===== src/rtl/if_fetch_queue.sv =====
// Fetch-to-decode queue: captures {pc, inst} per I-cache response, presents entries in order to ID.
// Latency: 1 cycle from inst_resp to id_valid, with no empty bypass; sustains 1 enq + 1 deq per cycle.
// Backpressure: fq_full (registered-derived) stalls fetch; a mispredict flush empties the queue and drops one stale response.
module if_fetch_queue #(
    parameter int DEPTH = 4
) (
    input  logic                     clk,
    input  logic                     rst,
    input  logic [31:0]              pc_in,
    input  logic                     inst_read,
    input  logic                     inst_resp,
    input  logic [31:0]              inst_rdata,
    input  logic                     flush,
    input  logic                     id_ready,
    output logic                     id_valid,
    output logic [31:0]              id_pc,
    output logic [31:0]              id_inst,
    output logic                     fq_full,
    output logic [$clog2(DEPTH):0]   fq_count,
    output logic                     overflow_err
);

    localparam int PW = $clog2(DEPTH);
    localparam int CW = PW + 1;

    typedef struct packed {
        logic [31:0] pc;
        logic [31:0] inst;
    } entry_t;

    typedef enum logic {
        PASS = 1'b0,
        DROP = 1'b1
    } state_t;

    state_t          state, state_nxt;
    logic            in_pass;
    entry_t          mem [DEPTH];
    logic [PW-1:0]   rd_ptr, wr_ptr;
    logic [CW-1:0]   count;
    logic            full;
    logic            enq, deq, ovf_hit;

    always_ff @(posedge clk or negedge rst) begin
        if (!rst) state <= PASS;
        else      state <= state_nxt;
    end

    // DROP swallows exactly one response; a flush while dropping keeps the stale response pending.
    always_comb begin
        state_nxt = state;
        case (state)
            PASS:    if (flush && inst_read && !inst_resp) state_nxt = DROP;
            DROP:    if (!flush && inst_resp)              state_nxt = PASS;
            default:                                       state_nxt = PASS;
        endcase
    end

    always_comb begin
        in_pass = (state == PASS);
    end

    assign full     = (count == CW'(DEPTH));
    assign id_valid = (count != '0);
    assign fq_full  = full;
    assign fq_count = count;
    assign id_pc    = mem[rd_ptr].pc;
    assign id_inst  = mem[rd_ptr].inst;

    assign deq     = id_valid && id_ready && !flush;
    assign enq     = inst_resp && !flush && in_pass && (!full || deq);
    assign ovf_hit = inst_resp && in_pass && !flush && full && !deq;

    always_ff @(posedge clk or negedge rst) begin
        if (!rst) begin
            rd_ptr <= '0;
            wr_ptr <= '0;
            count  <= '0;
        end else if (flush) begin
            rd_ptr <= '0;
            wr_ptr <= '0;
            count  <= '0;
        end else begin
            if (enq) wr_ptr <= wr_ptr + 1'b1;
            if (deq) rd_ptr <= rd_ptr + 1'b1;
            case ({enq, deq})
                2'b10:   count <= count + 1'b1;
                2'b01:   count <= count - 1'b1;
                default: count <= count;
            endcase
        end
    end

    always_ff @(posedge clk or negedge rst) begin
        if (!rst)         overflow_err <= 1'b0;
        else if (ovf_hit) overflow_err <= 1'b1;
    end

    // Payload storage carries no reset; id_valid qualifies it.
    always_ff @(posedge clk) begin
        if (enq) mem[wr_ptr] <= '{pc: pc_in, inst: inst_rdata};
    end

endmodule


===== config.mk =====
export PLATFORM = asap7
export DESIGN_NAME = if_fetch_queue
export DESIGN_NICKNAME = d
export VERILOG_FILES = /design/src/rtl/if_fetch_queue.sv
export SDC_FILE = /design/constraint.sdc
export NUM_CORES = 1
export LEC_CHECK = 0
export ABC_AREA = 1
export BUFFER_PORTS_ARGS = -buffer_cell BUFx4_ASAP7_75t_R
export CAP_MARGIN = 20
export CORE_AREA = 1 1 20.1 16.5
export CORNER = TC
export CTS_CLUSTER_DIAMETER = 50
export DETAILED_ROUTE_END_ITERATION = 6
export DIE_AREA = 0 0 21.1 17.5
export PLACE_DENSITY = 0.78
export RECOVER_POWER = 50
export SLEW_MARGIN = 30
export SYNTH_ARGS = -nofsm -noshare
export SYNTH_HDL_FRONTEND = slang
export SYNTH_SLANG_ARGS = --single-unit

===== constraint.sdc =====
# times in ps, capacitances in fF
create_clock -name clk -period 504 [get_ports clk]
set_input_delay 25.2 -clock clk [delete_from_list [all_inputs] [get_ports clk]]
set_output_delay 25.2 -clock clk [all_outputs]
set_load 0.5 [all_outputs]

# Word level (Yosys, flattened, before mapping)
# Memory sizes are Yosys's and may differ from the RTL's.
# Index checks and enable logic that the tools add are counted.
# totals
register_bits,9
ram_bits,256
inputBits,70
output_inout_bits,70
word_cells,45
mem_count,1
# classes
addsub,4
n_eq_ne,3
n_mux,11
n_bitwise,1
n_reduce_logical,20
# memory_table
name,depth,width,rd,rd_ports_with_merged_regs,wr,line_no,source
mem,4,64,1,0,1,38,entry_t mem [DEPTH];
# op_table
operator,count
logical AND 1 bit,11
two-way mux 2 bit,4
one-hot mux 3 bit (2 select lines),1
nonzero test 3 bit,2
"adder 2 x 1 -> 2 bit, second input constant",2
logical NOT 1 bit,4
two-way mux 1 bit,4
nonzero test 2 bit,2
"adder 3 x 1 -> 3 bit, second input constant",1
"== test 3 bit, second input constant",1
two-way mux 3 bit,1
"subtractor 3 x 1 -> 3 bit, second input constant",1
"== test 2 x 1 -> 1 bit, second input constant",1
"== test 2 bit, second input constant",1
one-hot mux 1 bit (2 select lines),1
logical OR 1 bit,1
NOT 1 bit,1

# Longest topological paths before layout
# Gate-level depths: netlist (run 1).
# depth
depth_word,8
mapped_depth,9
mapped_depth_nobuf,8

# Worst setup path before layout (run 1)
# Ideal clock, no wire load.
# synth_timing
path_kind,flip-flop to flip-flop
from,register count[1] (netlist: fq_count[1])
to,memory mem[3][13] (netlist name)
setup_time_ps,17.2
arrival_ps,267.2
required_ps,486.8
setup_slack_ps,219.6
stages_incl_launch_ff,9
path_buffers,2
period_less_slack_ps,284.4
cell_sequence,DFFASRHQNx1 NAND2x2 NOR2x2 AOI21x1 NAND2x2 NOR2x2 BUFx12f BUFx3 AO21x2
# synth_via
elab_cells_between_ends,9
cone_classes,1 x eq/ne; 2 x mux; 6 x reduce/logical
# synth_rtl
element,line_no,source
start: declaration,40,logic [CW-1:0] count;
start signal: assignment,87,2'b10: count <= count + 1'b1;
start signal: assignment,88,2'b01: count <= count - 1'b1;
start signal: assignment,89,default: count <= count;
== test 3 bit,63,assign full = (count == CW'(DEPTH));
net fq_full,18,"output logic fq_full,"
logical NOT 1 bit,71,assign enq = inst_resp && !flush && in_pass && (!full || deq);
logical OR 1 bit,71,
logical AND 1 bit,71,
two-way mux 1 bit,101,"if (enq) mem[wr_ptr] <= '{pc: pc_in, inst: inst_rdata};"
two-way mux 1 bit (implied by the code),101,
end: declaration,38,
# The timed path passes the listed nets, and every way through them passes these cells.

# Worst setup path after layout (run 1)
# layout_timing
from,register count[1] (netlist: fq_count[1])
to,memory mem[1][0] (netlist name)
# layout_via
elab_chain_len,7
elab_cells_between_ends,9
cone_classes,1 x eq/ne; 2 x mux; 6 x reduce/logical
# layout_rtl
element,line_no,source
nonzero test 3 bit,64,assign id_valid = (count != '0);
logical AND 1 bit (2 in series),70,assign deq = id_valid && id_ready && !flush;
logical OR 1 bit (*),71,
logical AND 1 bit (*),71,
two-way mux 1 bit (*),101,
two-way mux 1 bit (implied by the code) (*),101,
# Every way passes the cells marked *; elsewhere a longest branch is shown, timed or not.

==> results, run 1 <==
- TritonCTS built the clock tree.
- The initial utilization of the core area, before any placement, comes to 0.585.
- The biggest fanout along the worst timing path is 29.
- Together, buffers and inverters on the worst path number 2.
- The area of the multi-input gates is 79.3 sq um.
- The analysis attributes to cell leakage a power of 181 nW.
- The total die area is 369 sq um.
- The placed wire-length estimate after detailed placement is 1810 um.
- The total power of the final layout is 2.35 mW.
- The endpoint type of the worst setup path is a register.
- Among all flip-flop cells after synthesis, the most frequent one is DFFHQNx1.
- The net count of the finished layout is 1,695.
- The final routed DRC violation total is 0.
- In this run the count of I/O pins placed on the die edge is 140.
- The die is 21.1 um wide.
- The number of routed nets with antenna violations is 0.
- The count of cell types in the netlist is 27.
- The longest clock path from root to sink contains 3 buffers.
- After clock tree synthesis, the clock-pin slew on the worst setup and hold paths is 17 ps.
- The final estimated routing congestion in global placement is 0.527.
- The per-instance average area after synthesis is 0.137 sq um.
- For this run, the number of Yosys warnings is 1.
- The worst hold path begins at id_ready.
- The flow ran to the end, but the final reports show violations.
- The worst-path cell with the longest stage delay is NOR2x1.
- The largest area contributor in the synthesized netlist is DFFHQNx1.
- After synthesis, the share of flip-flops with an asynchronous set or reset is 0.0340.
- Counting the buffers created by CTS gives 30.
- The most instantiated library cell after synthesis is AO21x1.
- The number of slew-limit violations in the final report is 0.
- Of the synthesized area, sequential elements account for 0.455.
- The maximum number of pins on one net before global-route repair is 130.
- The vias per cell is 6.94.
- The cell count after synthesis is 1,256.
- The clock root buffer is BUFx4.
- The hold path depth is 6.
- The worst register-to-register path begins at fq_count[1].
- The final critical-path required period is 466 ps.
- The share of synthesized area in the top cell type comes to 0.435.
- The number of filler instances in the final layout is 1,432.
- IR analysis of the VDD net gives a maximum drop of 3440 uV.
- In this run the core area contains 57 standard-cell rows.
- The element type at the critical path start is a register.
- Walking the worst path, the cells encountered are NAND2x2 -> NOR2x1 -> AOI21x1 -> NAND2x1 -> NOR2x1 -> BUFx6f -> NOR2x1 -> AO21x1 -> BUFx2.
- During placement, the flow inserted port buffers numbering 139.
- The part of the total power dissipated in sequential elements is 0.439.
- The internal power of the cells totals 1.72 mW.
- Clock tree synthesis found a total of 265 sinks.
- In this design, the stage delay of the slowest critical-path cell is 130 ps.
- Based on the critical path, the design can be clocked at up to 2150 MHz.
- The clock share of power is 0.221.
- Measured in cells, the most critical reg-to-reg path has a length of 9.
- The register-to-register path setup slack is 38 ps.
- The cell that appears most often on the critical path is NOR2x1.
- The area added between synthesis and finish is 19.9%.
- The number of antenna diodes in the final layout is 0.
- The number of maximum-capacitance violations is 1.
- Between clock sinks in the finished design, the worst skew comes to 7.48 ps.
- The critical path class is reg2reg.
- The endpoint identified for the worst register-to-register timing path is mem[1][0].
- After detailed routing, the average wire length per cell comes to 1.89 um.
- The core outline area is 293 sq um.
- The final number of hold-violating endpoints is 0.
- The combinational group share of total power is 0.340.
- The final route contains 12,236 vias.
- The cell area after synthesis is 172 sq um.
- Setup repair after global routing left no endpoint under its margin.
- The summed negative setup slack over all endpoints is 0 ps.
- Yosys attributes the largest share of cell area to DFFHQNx1, AO21x1, NOR2x1.
- The path type of the worst min-delay path is in2reg.
- Of the total power, the share spent switching nets is 0.271.
- In the synthesized netlist, the cells that appear most often are AO21x1, NOR2x1, DFFHQNx1.
- The post-CTS resize count is 0.
- Of the available clock period, the critical path in the final layout requires 0.925.
- In the final layout, the share of cells above drive strength 1 is 0.369.
- The checks that failed: max-capacitance violations.
- The number of violations reported at the end of detailed-routing iteration 0 is 293.
- The number of global-route vias before repair is 11,511.
- Wires add up to 3330 um.
- The capture endpoint of the worst hold path is overflow_err.
- The number of setup violations in the final report is 0.
- Measured against its own limit, the worst slew margin works out to 0.0226.
- The first detailed-routing pass took 4 iterations.
- Registers take 78.1 sq um.
- The number of synthesized register bits is 265.
- The first-pass GRT wire length is 5430 um.
- From bottom edge to top edge, the die measures 17.5 um.
- The data arrival time of the critical path is 559 ps.
- The switching component of the power is 0.638 mW.
- The power per cell area is 11,400 nW/um^2.
- For this run the aggregate overflow at the end of global routing stands at 0.
- The actual transition at the worst max-transition pin is 313 ps.
- Data on the critical path is required at its endpoint by 597 ps.
- Broken down by cell family, the worst path's largest delay share belongs to simple AND/OR/NAND/NOR gates.
- In the global route stage, overall resource usage came out at 0.108.
- The clock latency on the worst-skew pair is 101 ps.
- The deepest level of the CTS H-tree is 1.
[flip-flops by register name, indices dropped and copies added, names as in the netlist]
register / cells
wr_ptr: 2
overflow_err: 1
mem: 256
rd_ptr: 2
fq_count: 3
state: 1
[cells in the final DEF, fill, tap and decap left out, types with 2 or more instances in the layout]
| cell | netlist | layout |
|---|---|---|
| NAND2x1 | 71 | 72 |
| BUFx3 | 19 | 6 |
| BUFx4f | 2 | 10 |
| AOI21x1 | 6 | 6 |
| BUFx2 | 42 | 284 |
| DFFASRHQNx1 | 9 | 9 |
| AND3x1 | 1 | 2 |
| INVx3 | 0 | 3 |
| BUFx8 | 0 | 28 |
| INVx1 | 12 | 10 |
| OA21x2 | 2 | 2 |
| AO21x1 | 403 | 403 |
| NOR2x1 | 264 | 266 |
| DFFHQNx1 | 256 | 256 |
| BUFx6f | 8 | 4 |
| BUFx4 | 0 | 142 |
| OAI21x1 | 5 | 5 |
| BUFx10 | 0 | 7 |
| AND2x2 | 2 | 2 |
| TIEHIx1 | 1 | 9 |
| AO21x2 | 112 | 112 |
[kinds of logic after synthesis]
group / synth area share
AOI/OAI and AO/OA: 0.281
xor gates and xnor gates: 0.000934
buffers and inverters: 0.0820
DFF: 0.455
other: 0.000255
and+or+nand+nor: 0.181
[final cells by class]
cell class	count	area share
tie	9	0.00191
timing repair buffer	428	0.174
inverter	13	0.00319
clock buffer	53	0.0390
tap	114	0.0162
multi-input combinational	878	0.385
clock inverter	3	0.00128
sequential	265	0.379
[power by group through the flow]
stage	clock, mW	combinational [mW]	sequential (mW)
6_report	0.521	0.800	1.03
2_1_floorplan	0	0.554	1.04
4_1_cts	0.524	0.799	1.03
3_3_place_gp	0	0.723	1.05
5_1_grt	0.545	0.838	1.04
3_5_place_dp	0	0.729	1.05
[worst min-delay path, cell delays in order]
cell     delay (ps)
BUFx2            13
BUFx4            22
BUFx2            17
NAND2x1          14
NAND2x1          19
OAI21x1          11
[how the worst max path moves through the flow]
stage | depth (start not counted) | slack [ps] | to | from
6_report | 9 | 38 | mem[1][0] | fq_count[1]
3_5_place_dp | 7 | 136 | mem[1][53] | fq_count[1]
3_3_place_gp | 7 | 144 | mem[1][48] | fq_count[1]
4_1_cts | 6 | 65 | id_pc[9] | rd_ptr[0]
2_1_floorplan | 8 | 220 | mem[3][13] | fq_count[1]
5_1_grt | 9 | 19 | mem[1][1] | fq_count[1]
[metrics by stage]
step                       util  instances  cell area [sq um]  setup WS (ps)  hold slack (ps)
after detailed placement  0.607       1434                178            136             28.2
after global placement    0.607       1434                178            144             28.2
after global routing      0.702       1763                206           18.9             3.06
after floorplan               -       1264                172            220             4.04
final                     0.702       1763                206           38.0             6.39
after CTS                 0.703       1762                206           65.4             1.43
[what timing repair did]
action	CTS	global route
hold endpoints to repair	274	1
hold buffers	272	1
setup endpoints to repair	0	0
setup buffers	0	0
[per-layer routing]
metal	vias to the layer above	track usage	routed length, um
M6	0	0	0
M1	4940	-	-
M2	6533	0.268	1370
M7	-	0	0
M3	653	0.215	1560
M4	110	0.0230	304
M5	0	0.0202	96
(Power assumes the default switching activity.)
==> run 2: changes to the inputs <==
--- a/config.mk
+++ b/config.mk
@@ -13,7 +13,7 @@
 export CTS_CLUSTER_DIAMETER = 50
 export DETAILED_ROUTE_END_ITERATION = 6
 export DIE_AREA = 0 0 21.1 17.5
-export PLACE_DENSITY = 0.78
+export PLACE_DENSITY = 0.82
 export RECOVER_POWER = 50
 export SLEW_MARGIN = 30
 export SYNTH_ARGS = -nofsm -noshare
==> run 2 against run 1 <==
The run ends with max-slew violations, negative setup slack unresolved. Final area about the same. Highest routed layer unchanged. Largest cell class unchanged. Clock power down 4%. Clock skew up 0.34 ps. Die area unchanged. Global-route usage about the same. Utilization about the same. Combinational power about the same.
==> results, run 2 (same netlist as run 1, synthesis figures left out) <==
- The number of global-route vias before repair is 11,596 (+0.74%).
- The total non-filler cell area in the finished layout is 206 sq um (about the same).
- The signal on the critical path passes through BUFx6f -> AO21x1 -> AO21x1 -> NAND2x1 -> BUFx4.
- The number of routed nets with antenna violations was 0 (unchanged).
- The worst setup path is launched from a register.
- The number of antenna repair diodes was 0 (unchanged).
- The launching instance or port of the critical path is rd_ptr[0].
- The total cell area at the placement stage is 178 sq um (+0.13%).
- The static leakage came to 181 nW (+0.35%).
- The fraction of the cycle the final worst path needs is 1.12 (+0.191).
- The timing-limited maximum frequency came to 1780 MHz (-17%).
- The number of maximum-capacitance violations is 0 (-1).
- The top cell types in the final layout, fill and taps aside, are AO21x1, BUFx2, NOR2x1, DFFHQNx1, BUFx4.
- The number of setup violations in the final report is 30 (+30).
- The maximum number of pins on one net before global-route repair was 130 (unchanged).
- The die boundary height is 17.5 um (unchanged).
- The first-pass GRT wire length was 5430 um (about the same).
- The area added between synthesis and finish was 19.8% (about the same).
- The data arrival time of the critical path is 537 ps (-22 ps).
- The final core utilization is 0.701 (about the same).
- In this run the worst hold path is classified as in2async.
- The number of cell rows is 57 (unchanged).
- The number of filler instances in the final layout is 1,405 (-1.9%).
- More flip-flops sit in one register than any other, and that register is mem.
- The clock latency on the worst-skew pair came to 100 ps (about the same).
- The total iterations of the first detailed-routing run was 4 (unchanged).
- The total global-route track usage is 0.107 (-0.000399).
- The number of violations reported at the end of detailed-routing iteration 0 is 275 (-6.1%).
- The worst flop-to-flop path startpoint is fq_count[1].
- The final number of hold-violating endpoints is 0 (unchanged).
- The flip-flop count of the largest register after layout is 256 (unchanged).
- The number of slew-limit violations in the final report is 86 (+86).
- The placed wire-length estimate after detailed placement came to 1810 um (about the same).
- The total die area was 369 sq um (unchanged).
- The final critical-path required period is 562 ps (+96.3 ps).
- The number of clock sinks is 265 (unchanged).
- The flow ran to the end, but the final reports show violations.
- The global routing usage on M3 is 0.213 (-0.00123).
- The M2 demand-to-capacity share in global routing was 0.265 (-0.00251).
- The clock root buffer is BUFx4.
- The power per cell area is 11,300 nW/um^2 (-0.91%).
- The deepest level of the CTS H-tree is 1 (unchanged).
- The post-CTS resize count came to 0 (unchanged).
- Setup repair after global routing left no endpoint under its margin.
- The clock skew after layout is 7.82 ps (+0.339 ps).
- The number of standard cells in the layout, taps in and fillers out is 1,762 (-0.057%).
- The biggest fanout along the worst timing path is 129 (+340%).
- The critical path class is reg2out.
- The worst-path cell with the longest stage delay is AO21x1.
- The number of clock buffers inserted by TritonCTS is 30 (unchanged).
- The cell repeated most along the worst path is AO21x1.
- The endpoint required time on the critical path is 479 ps (-119 ps).
- The clock input transition at the sequential cells of the worst setup and hold paths is 16 ps (about the same).
- The number of top-level pins is 140 (unchanged).
- The minimum setup slack in the final design came to -58.4 ps (-96.3 ps).
- The worst vdd rail ir drop came to 3170 uV (-7.9%).
- The via total after detailed routing is 12,135 (-0.83%).
- The number of buffers between clock root and the deepest sink is 3 (unchanged).
- The delay of the slowest critical-path stage is 84 ps (-46 ps).
- The vias per cell is 6.89 (-0.77%).
- The total number of nets in the final design is 1,694 (-0.059%).
- The total instance count after detailed placement is 1,434 (unchanged).
- The actual transition at the worst max-transition pin is 575 ps (+262 ps).
- The core outline area came to 293 sq um (unchanged).
- The final estimated routing congestion in global placement is 0.531 (+0.59%).
- The endpoint type of the worst setup path is a primary output.
- The most common cell after layout, fill and taps aside is AO21x1.
- The M4 demand-to-capacity share in global routing is 0.0247 (+0.00166).
- The routed length per placed instance is 1.87 um (-1.0%).
- The port buffer count came to 139 (unchanged).
- The layout cell share with drive strength beyond 1 is 0.369 (-0.000383).
- The sum of overflow across all layers after global routing is 0 (unchanged).
- The most crowded layer after global routing is M2.
- The horizontal extent of the die is 21.1 um (unchanged).
- TritonCTS built the clock tree.
- The starting utilization of the core area came to 0.585 (unchanged).
- The checks that failed: max-slew violations, negative setup slack.
- The summed negative setup slack over all endpoints was -1175 ps (-1175 ps).
- The total length of routed wires is 3290 um (-1.1%).
- The final routed DRC violation total was 0 (unchanged).
- The relative max-transition margin came to -0.796 (-0.819).
run 2: report_power, final:
| group | total, mW | switching [mW] | internal [mW] |
|---|---|---|---|
| clock | 0.501 | 0.217 | 0.285 |
| combinational | 0.799 | 0.294 | 0.505 |
| sequential | 1.03 | 0.118 | 0.914 |
run 2: layer usage:
| layer | vias to the layer above | wire length [um] | share of wire |
|---|---|---|---|
| M1 | 4938 | - | - |
| M2 | 6404 | 1330 | 0.40 |
| M3 | 674 | 1540 | 0.47 |
| M4 | 119 | 333 | 0.10 |
| M5 | 0 | 94 | 0.029 |
| M6 | 0 | 0 | 0 |
| M7 | - | 0 | 0 |
run 2: repair_timing:
| action | 4_1_cts | 5_1_grt |
|---|---|---|
| setup buffers | 0 | 0 |
| hold buffers | 272 | 0 |
| hold endpoints to repair | 274 | 0 |
run 2: worst paths after layout:
path | endpoint | slack, ps | cells past startpoint
hold reg to reg | overflow_err | 60 | 1
hold / removal | fq_count[0] | 6 | 6
setup reg to reg | mem[2][50] | 56 | 8
max in group asynchronous | rd_ptr[0] | 477 | 6
setup / recovery | id_inst[0] | -58 | 5
min in group clk | overflow_err | 8 | 6
run 2: metrics by stage:
step	setup slack (ps)	power, mW	hold WS [ps]
2_1_floorplan	220	1.59	4.04
3_3_place_gp	143	1.77	27.9
3_5_place_dp	137	1.78	27.9
4_1_cts	68.2	2.33	1.41
5_1_grt	36.9	2.40	1.34
6_report	-58.4	2.33	6.48
run 2: cell type report:
| class | instances | area (sq um) | share of cell area |
|---|---|---|---|
| inverters | 13 | 0.656 | 0.00319 |
| repair buffers | 427 | 36.1 | 0.175 |
| tie cells | 9 | 0.394 | 0.00191 |
| clock buffers | 55 | 7.87 | 0.0383 |
| well taps | 114 | 3.32 | 0.0162 |
| multi-input cells | 878 | 79.3 | 0.386 |
| flip-flops and latches | 265 | 78.1 | 0.379 |
| clock inverters | 1 | 0.0729 | 0.000354 |
run 2: critical path: cells and delay by family, from the launching register on:
kind                   cells  cell delay [ps]
buffers and inverters      2               67
AOI/OAI and AO/OA          2              111
DFF                        1               72
and+or+nand+nor            1               14
